**config.mk**
```make
export PLATFORM = asap7
export DESIGN_NAME = pedestrian_signal
export DESIGN_NICKNAME = d
export VERILOG_FILES = /design/src/rtl/pedestrian_pkg.sv /design/src/rtl/sincronizador_borda.sv /design/src/rtl/pedestrian_signal.sv
export SDC_FILE = /design/constraint.sdc
export NUM_CORES = 1
export LEC_CHECK = 0
export BUFFER_PORTS_ARGS = -buffer_cell BUFx2_ASAP7_75t_R
export CAP_MARGIN = 20
export CORE_UTILIZATION = 45
export CORNER = TC
export CTS_BUF_LIST = BUFx4_ASAP7_75t_R
export CTS_CLUSTER_SIZE = 25
export DETAILED_ROUTE_END_ITERATION = 8
export PLACE_DENSITY = 0.73
export SYNTH_ARGS = -nofsm -noshare
export SYNTH_HDL_FRONTEND = slang
export SYNTH_SLANG_ARGS = --single-unit
```
**constraint.sdc**
```tcl
# times in ps, capacitances in fF
create_clock -name clk -period 230 [get_ports clk]
set_input_delay 23 -clock clk [delete_from_list [all_inputs] [get_ports clk]]
set_output_delay 23 -clock clk [all_outputs]
set_load 1 [all_outputs]
```
**src/rtl/pedestrian_pkg.sv**
```systemverilog
// pedestrian_pkg: shared state encoding, default phase lengths and counter width
package pedestrian_pkg;
   typedef enum logic [1:0] {PARE, ANDA, PISCA} estado_t;
   localparam int WALK_TICKS_DEF  = 8;
   localparam int FLASH_TICKS_DEF = 4;
   localparam int CNT_W           = 4;
endpackage

```
**src/rtl/sincronizador_borda.sv**
```systemverilog
// sincronizador_borda: 2-flop synchronizer with rising-edge pulse
// ports: clk, reset (sync, active-high), d (async input), borda (one-cycle pulse on synchronized rise)
module sincronizador_borda (
   input  logic clk,
   input  logic reset,
   input  logic d,
   output logic borda
);
   // s[1:0] synchronize d, s[2] holds the previous synchronized value
   logic [2:0] s;
   always_ff @(posedge clk)
      s <= reset ? 3'b000 : {s[1:0], d};
   assign borda = s[1] & ~s[2];
endmodule

```
**src/rtl/pedestrian_signal.sv**
```systemverilog
// pedestrian_signal: pedestrian walk/flash/don't-walk controller slaved to the vehicle red light
// ports: clk, reset (sync, active-high), verde/amarelo/vermelho (vehicle lights), botao (async button),
//        tick (time base), anda/pare (lamps), contagem (ticks left), pedido (request), falha (bad lights)
module pedestrian_signal import pedestrian_pkg::*; #(
   parameter int WALK_TICKS  = WALK_TICKS_DEF,
   parameter int FLASH_TICKS = FLASH_TICKS_DEF
) (
   input  logic             clk,
   input  logic             reset,
   input  logic             verde,
   input  logic             amarelo,
   input  logic             vermelho,
   input  logic             botao,
   input  logic             tick,
   output logic             anda,
   output logic             pare,
   output logic [CNT_W-1:0] contagem,
   output logic             pedido,
   output logic             falha
);
   estado_t estado;
   logic    borda, verm_ant, inicia;
   sincronizador_borda u_sinc (.clk(clk), .reset(reset), .d(botao), .borda(borda));
   // odd parity excluding the all-ones case is exactly one-hot
   assign falha  = ~((verde ^ amarelo ^ vermelho) & ~(verde & amarelo & vermelho));
   // a request arriving on the very cycle red rises is served by that rise
   assign inicia = (estado == PARE) && !falha && (pedido || borda) && vermelho && !verm_ant;
   always_ff @(posedge clk) begin
      if (reset) begin
         estado   <= PARE;
         anda     <= 1'b0;
         pare     <= 1'b1;
         contagem <= '0;
         pedido   <= 1'b0;
         verm_ant <= 1'b0;
      end else begin
         verm_ant <= vermelho;
         if (inicia)
            pedido <= 1'b0;
         else if (borda && estado != ANDA)
            pedido <= 1'b1;
         if (estado != PARE && (falha || !vermelho)) begin
            estado   <= PARE;
            anda     <= 1'b0;
            pare     <= 1'b1;
            contagem <= '0;
         end else if (inicia) begin
            estado   <= ANDA;
            anda     <= 1'b1;
            pare     <= 1'b0;
            contagem <= CNT_W'(WALK_TICKS);
         end else if (tick && estado != PARE) begin
            if (contagem > 4'd1) begin
               contagem <= contagem - 4'd1;
               if (estado == PISCA)
                  pare <= ~pare;
            end else if (estado == ANDA) begin
               estado   <= PISCA;
               anda     <= 1'b0;
               pare     <= 1'b1;
               contagem <= CNT_W'(FLASH_TICKS);
            end else begin
               estado   <= PARE;
               pare     <= 1'b1;
               contagem <= '0;
            end
         end
      end
   end
endmodule

```
**asap7_excerpts/config.mk**
```make
# From asap7/config.mk (excerpt)
# The design's config.mk overrides what is set with ?=.
export DONT_USE_CELLS          = *x1p*_ASAP7* *xp*_ASAP7*
export DONT_USE_CELLS          += SDF* ICG*
export IO_PLACER_H             ?= M4
export IO_PLACER_V             ?= M5
export MIN_ROUTING_LAYER       ?= M2
export MIN_CLK_ROUTING_LAYER   ?= M4
export MAX_ROUTING_LAYER       ?= M7
```
**asap7_excerpts/tech.lef**
```lef
# From asap7/lef/asap7_tech_1x_201209.lef (excerpt)
LAYER M2
  TYPE ROUTING ;
  DIRECTION HORIZONTAL ;
  WIDTH 0.018 ;
  PITCH 0.045 0.036 ;
END M2
LAYER M3
  TYPE ROUTING ;
  DIRECTION VERTICAL ;
  PITCH 0.036 ;
  WIDTH 0.018 ;
END M3
LAYER M4
  TYPE ROUTING ;
  DIRECTION HORIZONTAL ;
  PITCH 0.048 ;
  WIDTH 0.024 ;
END M4
LAYER M5
  TYPE ROUTING ;
  DIRECTION VERTICAL ;
  PITCH 0.048 ;
  WIDTH 0.024 ;
END M5
LAYER M6
  TYPE ROUTING ;
  DIRECTION HORIZONTAL ;
  PITCH 0.064 ;
  WIDTH 0.032 ;
END M6
LAYER M7
  TYPE ROUTING ;
  DIRECTION VERTICAL ;
  PITCH 0.064 ;
  WIDTH 0.032 ;
  TYPE ROUTING ;
  DIRECTION VERTICAL ;
END M7
# From asap7/lef/asap7sc7p5t_28_R_1x_220121a.lef (excerpt)
SITE asap7sc7p5t
  CLASS CORE ;
  SIZE 0.054 BY 0.270 ;
END asap7sc7p5t
```
**asap7_excerpts/setRC.tcl**
```tcl
# From asap7/setRC.tcl (excerpt)
# Resistance in kohm and capacitance in fF, per um of wire. Final timing uses extracted values instead.
set_layer_rc -layer M2 -resistance 4.62311E-02 -capacitance 1.84542E-01
set_layer_rc -layer M3 -resistance 3.63251E-02 -capacitance 1.53955E-01
set_layer_rc -layer M4 -resistance 2.03083E-02 -capacitance 1.89434E-01
set_layer_rc -layer M5 -resistance 1.93005E-02 -capacitance 1.71593E-01
set_layer_rc -layer M6 -resistance 1.18619E-02 -capacitance 1.76146E-01
set_layer_rc -layer M7 -resistance 1.25311E-02 -capacitance 1.47030E-01
set_wire_rc -signal -resistance 3.23151E-02 -capacitance 1.73323E-01
set_wire_rc -clock -resistance 5.13971E-02 -capacitance 1.44549E-01
```
**asap7_excerpts/cells.lib**
```liberty
/* An excerpt, not the whole library; the values are those that the flow read. Cells: for some kinds
   of gate, the type with the most instances after synthesis of the first run. It also covers part
   of the worst setup path after synthesis of the first run. Delay tables are given for some arcs of
   that path. Units and nominal conditions, the same in each file, are given once. Everything else
   is left out. */
/* asap7/lib/NLDM/asap7sc7p5t_AO_RVT_TT_nldm_211120.lib.gz */
library (asap7sc7p5t_AO_RVT_TT_nldm_211120) {
  delay_model : table_lookup;
  capacitive_load_unit (1,ff);
  leakage_power_unit : "1pW";
  time_unit : "1ps";
  voltage_unit : "1V";
  input_threshold_pct_fall : 50;
  input_threshold_pct_rise : 50;
  nom_temperature : 25;
  nom_voltage : 0.7;
  output_threshold_pct_fall : 50;
  output_threshold_pct_rise : 50;
  slew_lower_threshold_pct_fall : 10;
  slew_lower_threshold_pct_rise : 10;
  slew_upper_threshold_pct_fall : 90;
  slew_upper_threshold_pct_rise : 90;
  operating_conditions (PVT_0P7V_25C) {
    process : 1;
    temperature : 25;
    voltage : 0.7;
  }
  cell (AO21x1_ASAP7_75t_R) {
    area : 0.08748;
    leakage_power () {
      value : 121.333;
    }
    pin (Y) {
      direction : output;
      function : "(A1 * A2) + (B)";
    }
    pin (A1) {
      direction : input;
      capacitance : 0.556025;
    }
    pin (A2) {
      direction : input;
      capacitance : 0.57002;
    }
    pin (B) {
      direction : input;
      capacitance : 0.570737;
    }
  }
}
/* asap7/lib/NLDM/asap7sc7p5t_INVBUF_RVT_TT_nldm_220122.lib.gz */
library (asap7sc7p5t_INVBUF_RVT_TT_nldm_211120) {
  cell (INVx1_ASAP7_75t_R) {
    area : 0.04374;
    leakage_power () {
      value : 51.1588;
    }
    pin (Y) {
      direction : output;
      function : "!A";
    }
    pin (A) {
      direction : input;
      capacitance : 0.619928;
    }
  }
}
/* asap7/lib/NLDM/asap7sc7p5t_SEQ_RVT_TT_nldm_220123.lib */
library (asap7sc7p5t_SEQ_RVT_TT_nldm_220123) {
  lu_table_template (delay_template_7x7) {
    variable_1 : input_net_transition;
    variable_2 : total_output_net_capacitance;
  }
  cell (DFFHQNx1_ASAP7_75t_R) {
    area : 0.2916;
    leakage_power () {
      value : 229.737;
    }
    pin (QN) {
      direction : output;
      function : "IQN";
      timing () {
        related_pin : "CLK";
        timing_sense : non_unate;
        timing_type : rising_edge;
        cell_rise (delay_template_7x7) {
          index_1 ("5, 10, 20, 40, 80, 160, 320");
          index_2 ("0.72, 1.44, 2.88, 5.76, 11.52, 23.04, 46.08");
          values ( \
            "46.8856, 51.7585, 59.6949, 73.0025, 96.6372, 142.289, 233.065", \
            "48.6113, 53.4897, 61.4278, 74.7336, 98.3684, 144.016, 234.801", \
            "51.8696, 56.7494, 64.6866, 77.9935, 101.628, 147.28, 238.056", \
            "57.2704, 62.1524, 70.0953, 83.3979, 107.046, 152.682, 243.462", \
            "64.7174, 69.5804, 77.5282, 90.8352, 114.478, 160.117, 250.894", \
            "74.8327, 79.7006, 87.6505, 100.964, 124.6, 170.263, 261.046", \
            "88.0252, 92.9301, 100.866, 114.184, 137.832, 183.475, 274.383" \
          );
        }
      }
    }
    pin (CLK) {
      direction : input;
      capacitance : 0.474736;
    }
    pin (D) {
      direction : input;
      capacitance : 0.558822;
    }
    ff (IQN,IQNN) {
      clocked_on : "CLK";
      next_state : "!D";
    }
  }
}
/* asap7/lib/NLDM/asap7sc7p5t_SIMPLE_RVT_TT_nldm_211120.lib.gz */
library (asap7sc7p5t_SIMPLE_RVT_TT_nldm_211120) {
  lu_table_template (delay_template_7x7_x1) {
    variable_1 : input_net_transition;
    variable_2 : total_output_net_capacitance;
  }
  cell (AND3x1_ASAP7_75t_R) {
    area : 0.08748;
    leakage_power () {
      value : 100.76;
    }
    pin (Y) {
      direction : output;
      function : "(A * B * C)";
    }
    pin (A) {
      direction : input;
      capacitance : 0.589755;
    }
    pin (B) {
      direction : input;
      capacitance : 0.553015;
    }
    pin (C) {
      direction : input;
      capacitance : 0.55229;
    }
  }
  cell (OR5x1_ASAP7_75t_R) {
    area : 0.11664;
    leakage_power () {
      value : 76.8221;
    }
    pin (Y) {
      direction : output;
      function : "(A) + (B) + (C) + (D) + (E)";
      timing () {
        related_pin : "E";
        timing_sense : positive_unate;
        timing_type : combinational;
        cell_fall (delay_template_7x7_x1) {
          index_1 ("5, 10, 20, 40, 80, 160, 320");
          index_2 ("0.72, 1.44, 2.88, 5.76, 11.52, 23.04, 46.08");
          values ( \
            "45.4282, 49.9858, 57.2298, 69.0952, 89.6148, 127.793, 202.651", \
            "46.5301, 51.051, 58.3369, 70.1981, 90.7104, 128.885, 203.747", \
            "48.4148, 52.9409, 60.2208, 72.0801, 92.6114, 130.787, 205.631", \
            "51.6454, 56.1852, 63.4548, 75.3126, 95.836, 134.026, 208.878", \
            "56.4926, 61.1164, 68.4875, 80.4544, 101.062, 139.182, 214.048", \
            "62.7173, 67.5539, 75.1443, 87.3886, 108.389, 146.953, 221.826", \
            "71.0968, 76.2651, 84.3625, 97.1768, 118.579, 157.382, 232.573" \
          );
        }
      }
    }
    pin (A) {
      direction : input;
      capacitance : 0.516661;
    }
    pin (B) {
      direction : input;
      capacitance : 0.469667;
    }
    pin (C) {
      direction : input;
      capacitance : 0.468006;
    }
    pin (D) {
      direction : input;
      capacitance : 0.468636;
    }
    pin (E) {
      direction : input;
      capacitance : 0.505944;
    }
  }
}
```
# Cells and area after synthesis of the first run, for the excerpt's cell types
[synth_cell_usage]
columns = ["lib_cell", "n", "area_um2"]
rows = [
  ["INVx1", 16, 0.700],
  ["DFFHQNx1", 13, 3.791],
  ["AND3x1", 6, 0.525],
  ["AO21x1", 5, 0.437],
  ["OR5x1", 4, 0.467],
  ["types not in the excerpt (18)", 31, 3.645],
  ["total", 75, 9.564],
]

# Cell delays on the worst setup path before layout of the first run
# No wires, ideal clock.
[synth_path_start]
path_type = "reg-to-reg"
launch_clock_arrival_ps = 0.0
[synth_path_arcs]
columns = ["lib_cell", "pins", "edge_in_out", "input_slew_ps", "output_load_fF", "arc_delay_ps", "t_out_ps"]
rows = [
  ["DFFHQNx1", "CLK->QN", "rise->rise", 0.0, 5.26, 69.0, 69.0],
  ["NAND2x2", "B->Y", "rise->fall", 56.7, 3.18, 19.7, 88.7],
  ["OR5x1", "E->Y", "fall->fall", 23.6, 1.38, 53.2, 141.8],
  ["OR2x4", "A->Y", "fall->fall", 21.3, 4.45, 39.3, 181.1],
  ["AOI21x1", "A1->Y", "fall->rise", 18.1, 0.56, 12.0, 193.0],
]
[synth_capture]
arrival_time_ps = 193.0
t_required_ps = 208.7
setup_slack_ps = 15.6

==> results of run 1 <==
[what timing repair did]
item / in CTS / in global routing
endpoints found under the setup margin: 0 / 0
gates resized for setup: 0 / 0
endpoints found under the hold margin: 3 / 0
hold buffers: 2 / 0
setup buffers: 0 / 0
[area by class of cell]
type	instances	area (sq um)
multi-input combinational	45	4.96
sequential	13	3.79
clock buffer	4	0.408
timing repair buffer	17	1.25
tap	32	0.933
fill	98	7.55
inverter	16	0.700
[sequential cells by signal, summed over array words and instances, names as in the netlist]
register / cells
estado: 2
contagem: 4
verm_ant: 1
pare: 1
anda: 1
pedido: 1
u_sinc.s: 3
[layer usage]
| layer | vias to the layer above | track usage [%] | wire length, microns |
|---|---|---|---|
| M6 | 0 | 0 | 0 |
| M4 | 8 | 4.02 | 19 |
| M5 | 0 | 1.31 | 6 |
| M2 | 347 | 10.0 | 57 |
| M3 | 39 | 9.36 | 72 |
| M1 | 296 | - | - |
| M7 | - | 0 | 0 |
[power breakdown]
part           internal, mW  switching (mW)  total [mW]
clock                0.0311          0.0211      0.0522
sequential           0.0690         0.00112      0.0701
combinational       0.00826         0.00792      0.0162
total                 0.108          0.0302       0.139
[metrics by stage]
| step | worst slack, ps | cells | hold slack (ps) | area, sq um |
|---|---|---|---|---|
| after floorplan | 15.6 | 75 | 18.5 | 9.56 |
| after global routing | 8.94 | 127 | 1.14 | 12.0 |
| final | 14.1 | 127 | 1.48 | 12.0 |
| after CTS | 14.9 | 127 | 0.876 | 12.0 |
| after detailed placement | 15.4 | 121 | 39.1 | 11.5 |
| after global placement | 16.0 | 121 | 38.7 | 11.5 |
[worst max-delay path, cell delays in order (launching register included)]
cell and delay (ps):
DFFHQNx1 75, AND2x2 35, OR5x1 58, AO21x1 27
AND2x4 18
[how the worst min path moves through the flow]
stage	start	end	slack [ps]	cells past startpoint
after global routing	reset	u_sinc.s[2]$_SDFF_PP0_	1	3
final	reset	u_sinc.s[2]$_SDFF_PP0_	1	3
after CTS	reset	u_sinc.s[2]$_SDFF_PP0_	0.9	3
after global placement	reset	u_sinc.s[2]$_SDFF_PP0_	39	2
after floorplan	reset	u_sinc.s[1]$_SDFF_PP0_	18	1
after detailed placement	reset	u_sinc.s[2]$_SDFF_PP0_	39	2
[synth_stat cells, drive strengths merged]
cell type / n
INV: 16
DFFHQN: 13
AND3: 7
AND2: 5
AO21: 5
AOI21: 4
OR5: 4
OA211: 3
AND4: 2
AO31: 2
NAND2: 2
NOR2: 2
OA21: 2
OR2: 2
OR3: 2
XNOR2: 2
AO32: 1
BUF: 1
[layout by cell type, fill, tap and decap left out, drive strengths merged, types with 3 or more instances in the layout]
cell / Yosys / routed
AND3: 7 / 7
BUF: 1 / 21
DFFHQN: 13 / 13
OR5: 4 / 4
INV: 16 / 16
OA211: 3 / 3
AOI21: 4 / 4
AO21: 5 / 5
AND2: 5 / 5
[kinds of logic after synthesis]
group	count (synthesis)
AND/OR/NAND/NOR	26
AO/OA/AOI/OAI	17
buffers and inverters	17
flip-flops	13
XOR/XNOR	2
==> impl_metrics.yaml, run 1 <==
synthesis:
  synth_cells: 75
  yosys.area_share.simple_pct: 27.1
  synth_top_area_share_pct: 39.6
  synth_comb_area_leader: "simple AND/OR/NAND/NOR gates"
  synth_fp_nets: 82
  synthTopCellsByArea: "DFFHQNx1 40%, INVx1 7.3%, AND3x1 5.5%"
  synth_cell_types: 23
  synth-xor-area-share_pct: 3.35
  ys_seq_elements: 13
  ys_warn_count: 1
  netlist_area_sq_um: 9.56
  synth_fa_ha_area_share_pct: 0
  synth_top_cell_by_area: "DFFHQNx1"
  ys_seq_area_share_pct: 39.6
  synth_compound_area_share_pct: 21.3
  avgSynthCellArea_sq_um: 0.128
clocking:
  htree_levels: 1
  insertion_delay_ps: 49
  clock_sinks: 13
  root_buffer: "BUFx4"
  clkSlewWorstSetupHoldPaths_ps: 17
  cts_made_buffers: 3
  cts_tree: "done"
  clock_path_buffers: 2
sta:
  clock-skew-final_ps: 1.78
  finalSetupViolCount: 0
  max_freq_ghz: 4.63
  report.final.hold_viol_count: 0
  fin_crit_sh_pct: 93.9
  slew_headroom_pct: 80.4
  finalSetupTns_ps: 0
  rsz0062_at_grt: "no"
  maxSlewViolCount: 0
  max_slew.worst_pin.slew_ps: 62.6
  min_period_ps: 216
min_path:
  hp-class: "in2reg"
status:
  status: "finished clean"
routing:
  wire_per_inst_microns: 1.22
  vias: 690
  ant_nets: 0
  dr.pass1.iters: 2
  drc: 0
  drtIter0Drc: 16
  routed_wl_microns: 155
  viasPerCell: 5.43
floorplanning:
  die_area_sq_um: 43.7
  ioPinCount: 15
  die_w_microns: 6.61
  start_util_pct: 48.8
  rows: 16
  design.core.area_sq_um: 19.6
  fp.dieH_microns: 6.61
worst_setup_path:
  critPathCaptureType: "flop"
  rr_startpoint: "estado[0]$_SDFFE_PP0P_"
  reg2reg_depth: 4
  worstSetupStartpointType: "flop"
  worst-endpoint-required_ps: 276
  reg2reg_to: "estado[1]$_SDFFE_PP0P_"
  path_max_fanout: 7
  crit_end: "estado[1]$_SDFFE_PP0P_"
  critical_path_class: "reg2reg"
  startpoint: "estado[0]$_SDFFE_PP0P_"
  crit_arrival_ps: 262
  ff2ff_setup_slack_ps: 14
global_route:
  grt_max_degree: 10
  grt_pass1_vias: 705
  grt_pass1_wl_microns: 277
  grt_overflow: 0
  track_usage_pct: 5.02
cells_and_area:
  nets: 103
  antenna-diode-count: 0
  layout-drive-gt1-share_pct: 42.1
  area_growth_pct: 25.9
  final_core_util_pct: 61.5
placement:
  routabilityCongestion: 0.506
  io_buffers: 14
  hpwl_microns: 126
power:
  ir_drop_uv: 5540
  power_mw: 0.139
  p_leak_nw: 11.2
  power_density_nw_per_um2: 11500
run:
  cap_violations: 0
(Power assumes the default switching activity.)
==> run 2: changes to the inputs <==
ABC_AREA = 1   (was not set)
GPL_ROUTABILITY_DRIVEN = 0   (was not set)
PLACE_DENSITY = 0.72   (was 0.73)
==> run 2 against run 1 <==
Against the previous run:
- first-iteration DRC count fell by 6.3%
- maximum frequency rose by 0.33%
- combinational power rose by 7%
- sequential share of layout area fell by 3.4 points
- clock-buffer cell count fell by 1
- synthesized cell count rose by 15%
- via count rose by 3.5%
- largest cell class unchanged
- flip-flop and latch count did not move
- worst hold slack got worse by 0.29 ps
- cell area rose by 12%
- power fell by 3.0%
- largest power group unchanged
==> impl_metrics.yaml, run 2 <==
worst_setup_path:
  worstSetupStartpointType: "flop"
  reg2reg_depth: 7
  critical_path_class: "reg2reg"
  reg2reg_to: "pare$_SDFFE_PP1P_"
  crit_top_cell: "NAND2x2"
  worstPathCellList: "NAND2x2, NAND2x2, INVx5, OA21x2, INVx1, NAND2x1, NAND2x2"
  path_max_fanout: 6
  worst-endpoint-required_ps: 267
  slowest_stage: "DFFHQNx1"
  crit_family: "flip-flops"
  crit_arrival_ps: 253
  crit_path_max_incr_delay_ps: 75
  ff2ff_setup_slack_ps: 15
  critPathCaptureType: "flop"
  path_buf_inv: 2
  rr_startpoint: "estado[1]$_SDFFE_PP0P_"
synthesis:
  synth_top_cell_by_area: "DFFHQNx1"
  ys_warn_count: 1
  avgSynthCellArea_sq_um: 0.126
  synthTopCellsByArea: "DFFHQNx1 35%, AOI21x1 15%, NAND2x2 9.4%"
  ys_seq_elements: 13
  yosysMostFrequentCell: "INVx1"
  async_flop_share_pct: 0
  synth_cell_types: 21
  synth_flop_cell: "DFFHQNx1"
  synth_fp_nets: 93
  synth_top_area_share_pct: 34.9
  synth_cells: 86
  ys_seq_area_share_pct: 34.9
  synth_common_cells: "15 x INVx1, 14 x AOI21x1, 13 x DFFHQNx1"
  netlist_area_sq_um: 10.9
power:
  ir_drop_uv: 4000
  p_leak_nw: 12.3
  power_density_nw_per_um2: 9960
floorplanning:
  fp.dieH_microns: 6.92
  rows: 17
  ioPinCount: 15
  die_area_sq_um: 47.8
  start_util_pct: 48.8
  die_w_microns: 6.92
  design.core.area_sq_um: 22.3
sta:
  slew_headroom_pct: 81.4
  maxSlewViolCount: 0
  finalSetupViolCount: 0
  max_freq_ghz: 4.65
  fin_crit_sh_pct: 93.5
  finalSetupTns_ps: 0
  report.final.hold_viol_count: 0
  max_slew.worst_pin.slew_ps: 59.5
  rsz0062_at_grt: "no"
  min_period_ps: 215
  clock-skew-final_ps: 1.86
global_route:
  grt_pass1_wl_microns: 291
  grt_max_degree: 9
  track_usage_pct: 4.66
  grt_pass1_vias: 725
  grt_overflow: 0
routing:
  drc: 0
  viasPerCell: 5.06
  wire_per_inst_microns: 1.17
  wl_m2_microns: 62
  wl_m4_microns: 13
  wl_m3_microns: 81
  ant_nets: 0
  vias: 714
  routed_wl_microns: 165
  drtIter0Drc: 15
  dr.pass1.iters: 2
cells_and_area:
  final_common_cell: "BUFx2"
  regMostFlops: "contagem"
  nets: 115
  layout_common_cells: "17 x BUFx2, 15 x INVx1, 14 x AOI21x1"
  final_core_util_pct: 60.5
  post-route-cell-area_sq_um: 13.5
  largestRegisters: "contagem (4), u_sinc.s (3), estado (2)"
  area_growth_pct: 24.0
  num-fill-cells: 130
  antenna-diode-count: 0
  multi_input_area_sq_um: 6.07
  layout-drive-gt1-share_pct: 35.5
  seq_area_sq_um: 3.79
  largest_reg_flops: 4
min_path:
  min_path_cells: 3
  worstHoldStart: "vermelho"
  hp-class: "in2reg"
  hold-path-endpoint: "verm_ant$_SDFF_PP0_"
clocking:
  root_buffer: "BUFx4"
  clock_sinks: 13
  cts_setup_buffers: 0
  ctsResizeCount: 0
  clock_path_buffers: 2
  cts_made_buffers: 3
  cts_hold_buf: 3
  clkSlewWorstSetupHoldPaths_ps: 18
  insertion_delay_ps: 49
  htree_levels: 1
  cts_tree: "done"
placement:
  placed_area_sq_um: 12.9
  io_buffers: 14
  hpwl_microns: 143
run:
  cap_violations: 0
status:
  status: "finished clean"
==> run 2: per-stage QoR <==
step | cells | setup WS [ps] | power, mW | hold WS, ps
global route | 141 | 7.56 | 0.139 | 1.20
detailed placement | 134 | 10.3 | 0.0890 | 44.3
CTS | 141 | 15.1 | 0.135 | 0.948
global placement | 134 | 14.3 | 0.0887 | 43.1
finish | 141 | 14.8 | 0.134 | 1.19
floorplan | 86 | 23.2 | 0.0845 | 25.3
==> run 2: metal layers <==
metal | part of all wire (%) | vias to the layer above | track usage [%]
M1 | - | 308 | -
M2 | 38 | 356 | 9.13
M3 | 49 | 39 | 9.43
M4 | 7.9 | 11 | 2.57
M5 | 4.8 | 0 | 1.58
M6 | 0 | 0 | 0
M7 | 0 | - | 0
==> run 2: cell type report <==
type	instances	share of cell area [%]
repair buffers	18	9.84
clock inverters	1	0.432
multi-input cells	54	45.0
well taps	34	7.35
inverters	18	7.03
flip-flops and latches	13	28.1
clock buffers	3	2.27
==> run 2: cell families after synthesis <==
| kind of cell | count (synthesis) | share of synthesized area [%] |
|---|---|---|
| flip-flops | 13 | 34.9 |
| AND/OR/NAND/NOR | 32 | 31.8 |
| buffers and inverters | 19 | 9.38 |
| AO/OA/AOI/OAI | 21 | 22.5 |
| XOR/XNOR | 1 | 1.47 |
==> run 2: power breakdown <==
part           switching (mW)  total (mW)  internal [mW]
clock network          0.0226      0.0472         0.0246
registers             0.00131      0.0700         0.0686
logic                  0.0104      0.0173        0.00686
total                  0.0343       0.134          0.100
==> run 2: how the worst max path moves through the flow <==
stage                                       from  slack [ps]                end  cells past startpoint
after global routing      estado[1]$_SDFFE_PP0P_           8  pare$_SDFFE_PP1P_                      7
after detailed placement  estado[0]$_SDFFE_PP0P_          10  pare$_SDFFE_PP1P_                      7
final                     estado[1]$_SDFFE_PP0P_          15  pare$_SDFFE_PP1P_                      7
after global placement    estado[0]$_SDFFE_PP0P_          14  pare$_SDFFE_PP1P_                      7
after CTS                 estado[0]$_SDFFE_PP0P_          15  pare$_SDFFE_PP1P_                      7
after floorplan           estado[0]$_SDFFE_PP0P_          23  pare$_SDFFE_PP1P_                      7
==> run 2: worst reg2reg max path, stage delays in order (launching register included) <==
cell and delay (ps):
DFFHQNx1 75, NAND2x2 20, NAND2x2 29, INVx5 18, OA21x2 24, INVx1 12
NAND2x1 13, NAND2x2 13
==> run 3: changes to the inputs <==
CELL_PAD_IN_SITES_DETAIL_PLACEMENT = 1   (was not set)
CELL_PAD_IN_SITES_GLOBAL_PLACEMENT = 2   (was not set)
CORE_UTILIZATION = 36   (was 45)
HOLD_SLACK_MARGIN = 2.0   (was not set)
PLACE_DENSITY = 0.85   (was 0.72)
==> run 3 against run 2 <==
Against the previous run:
- cell count rose by 5.7%
- register-to-register slack about the same
- critical path type unchanged
- power up 4.8%
- maximum frequency shrank 0.38%
- clock skew rose by 0.18 ps
- critical path depth did not move
- flip-flop and latch count stayed put
- via count is 2.5% higher
- wire length grew 6.1%
- non-clock buffer count is 2 higher
- sequential share of layout area decreased by 0.77 points
==> impl_metrics.yaml, run 3 (synthesized netlist as in run 2, its figures left out) <==
status:
  status: "finished clean"
clocking:
  htree_levels: 1
  clkSlewWorstSetupHoldPaths_ps: 18
  cts_tree: "done"
  insertion_delay_ps: 49
  clock_sinks: 13
  clock_path_buffers: 2
  cts_made_buffers: 3
  root_buffer: "BUFx4"
  cts_setup_buffers: 0
cells_and_area:
  largestRegisters: "contagem (4), u_sinc.s (3), estado (2)"
  num-fill-cells: 213
  regMostFlops: "contagem"
  final_core_util_pct: 47.1
  layout-drive-gt1-share_pct: 36.7
  largest_reg_flops: 4
  area_growth_pct: 27.5
  layout_common_cells: "18 x BUFx2, 15 x INVx1, 14 x AOI21x1"
  final-instance-count-excl-fill: 149
  antenna-diode-count: 0
  nets: 117
  final_common_cell: "BUFx2"
sta:
  min_period_ps: 216
  report.final.hold_viol_count: 0
  rsz0062_at_grt: "no"
  slew_headroom_pct: 80.8
  finalSetupTns_ps: 0
  fin_crit_sh_pct: 93.9
  maxSlewViolCount: 0
  finalSetupViolCount: 0
  fin_ws_ps: 14.0
  clock-skew-final_ps: 2.05
  max_freq_ghz: 4.63
  max_slew.worst_pin.slew_ps: 61.5
worst_setup_path:
  worst-endpoint-required_ps: 267
  path_max_fanout: 6
  critical_path_class: "reg2reg"
  crit_arrival_ps: 253
  worstSetupStartpointType: "flop"
  critPathCaptureType: "flop"
global_route:
  grt_max_degree: 8
  grt_pass1_vias: 744
  grt_overflow: 0
  grt_pass1_wl_microns: 315
  track_usage_pct: 4.26
floorplanning:
  die_w_microns: 7.50
  ioPinCount: 15
  start_util_pct: 36.9
  die_area_sq_um: 56.2
  design.core.area_sq_um: 29.5
  rows: 20
  fp.dieH_microns: 7.50
routing:
  vias: 732
  dr.pass1.iters: 2
  drc: 0
  viasPerCell: 4.91
  wire_per_inst_microns: 1.17
  routed_wl_microns: 175
  drtIter0Drc: 14
  ant_nets: 0
placement:
  hpwl_microns: 146
  place_inst: 141
  io_buffers: 14
  place_ws_ps: 11.6
power:
  ir_drop_uv: 4680
  p_leak_nw: 12.6
  power_density_nw_per_um2: 10200
run:
  cap_violations: 0
min_path:
  hp-class: "in2reg"
[run 3: cell count changes in the layout (fill, tap and decap cells not counted)]
| cell | change |
|---|---|
| BUFx3 | +1 |
| INVx2 | -1 |
| BUFx4 | +1 |
| BUFx2 | +1 |
[run 3: layout make-up]
cell class | count | area [sq um] | share of cell area, %
well taps | 40 | 1.17 | 8.41
clock buffers | 4 | 0.408 | 2.94
flip-flops and latches | 13 | 3.79 | 27.3
multi-input cells | 54 | 6.07 | 43.7
inverters | 18 | 0.948 | 6.83
repair buffers | 20 | 1.49 | 10.7
[run 3: metal layers]
metal / wire [microns] / track usage, %
M5: 7 / 1.78
M2: 73 / 9.38
M3: 83 / 7.92
M4: 10 / 1.81
M6: 0 / 0
M7: 0 / 0
[run 3: worst max-delay path: stages (launching register included)]
cell,delay [ps]
DFFHQNx1,76
NAND2x2,20
NAND2x2,28
INVx5,17
OA21x2,23
INVx1,12
NAND2x1,13
NAND2x2,13
[run 3: repair_timing]
item                                    CTS  global route
endpoints found under the hold margin     4             0
hold buffers                              4             0
resized for setup                         0             0
endpoints found under the setup margin    0             0
[run 3: path summary, 6_finish.rpt]
| kind | endpoint | slack [ps] | startpoint | cells after the start |
|---|---|---|---|---|
| worst min-delay path | u_sinc.s[1]$_SDFF_PP0_ | 11 | reset | 3 |
| worst min register to register | u_sinc.s[1]$_SDFF_PP0_ | 50 | u_sinc.s[0]$_SDFF_PP0_ | 1 |
| worst max-delay path | pare$_SDFFE_PP1P_ | 14 | estado[1]$_SDFFE_PP0P_ | 7 |
| worst max register to register | pare$_SDFFE_PP1P_ | 14 | estado[1]$_SDFFE_PP0P_ | 7 |
[run 3: power breakdown]
group / switching (mW) / internal, mW / total [mW]
Combinational: 0.0106 / 0.00743 / 0.0180
Sequential: 0.00128 / 0.0687 / 0.0700
Clock: 0.0217 / 0.0311 / 0.0528
Total: 0.0336 / 0.107 / 0.141
[run 3: stage by stage]
stage | hold slack (ps) | power (mW) | cell area (sq um)
5_1_grt | 11.0 | 0.144 | 13.9
2_1_floorplan | 25.3 | 0.0845 | 10.9
6_report | 11.0 | 0.141 | 13.9
4_1_cts | 10.5 | 0.141 | 13.9
3_3_place_gp | 43.6 | 0.0893 | 13.2
3_5_place_dp | 44.1 | 0.0895 | 13.2
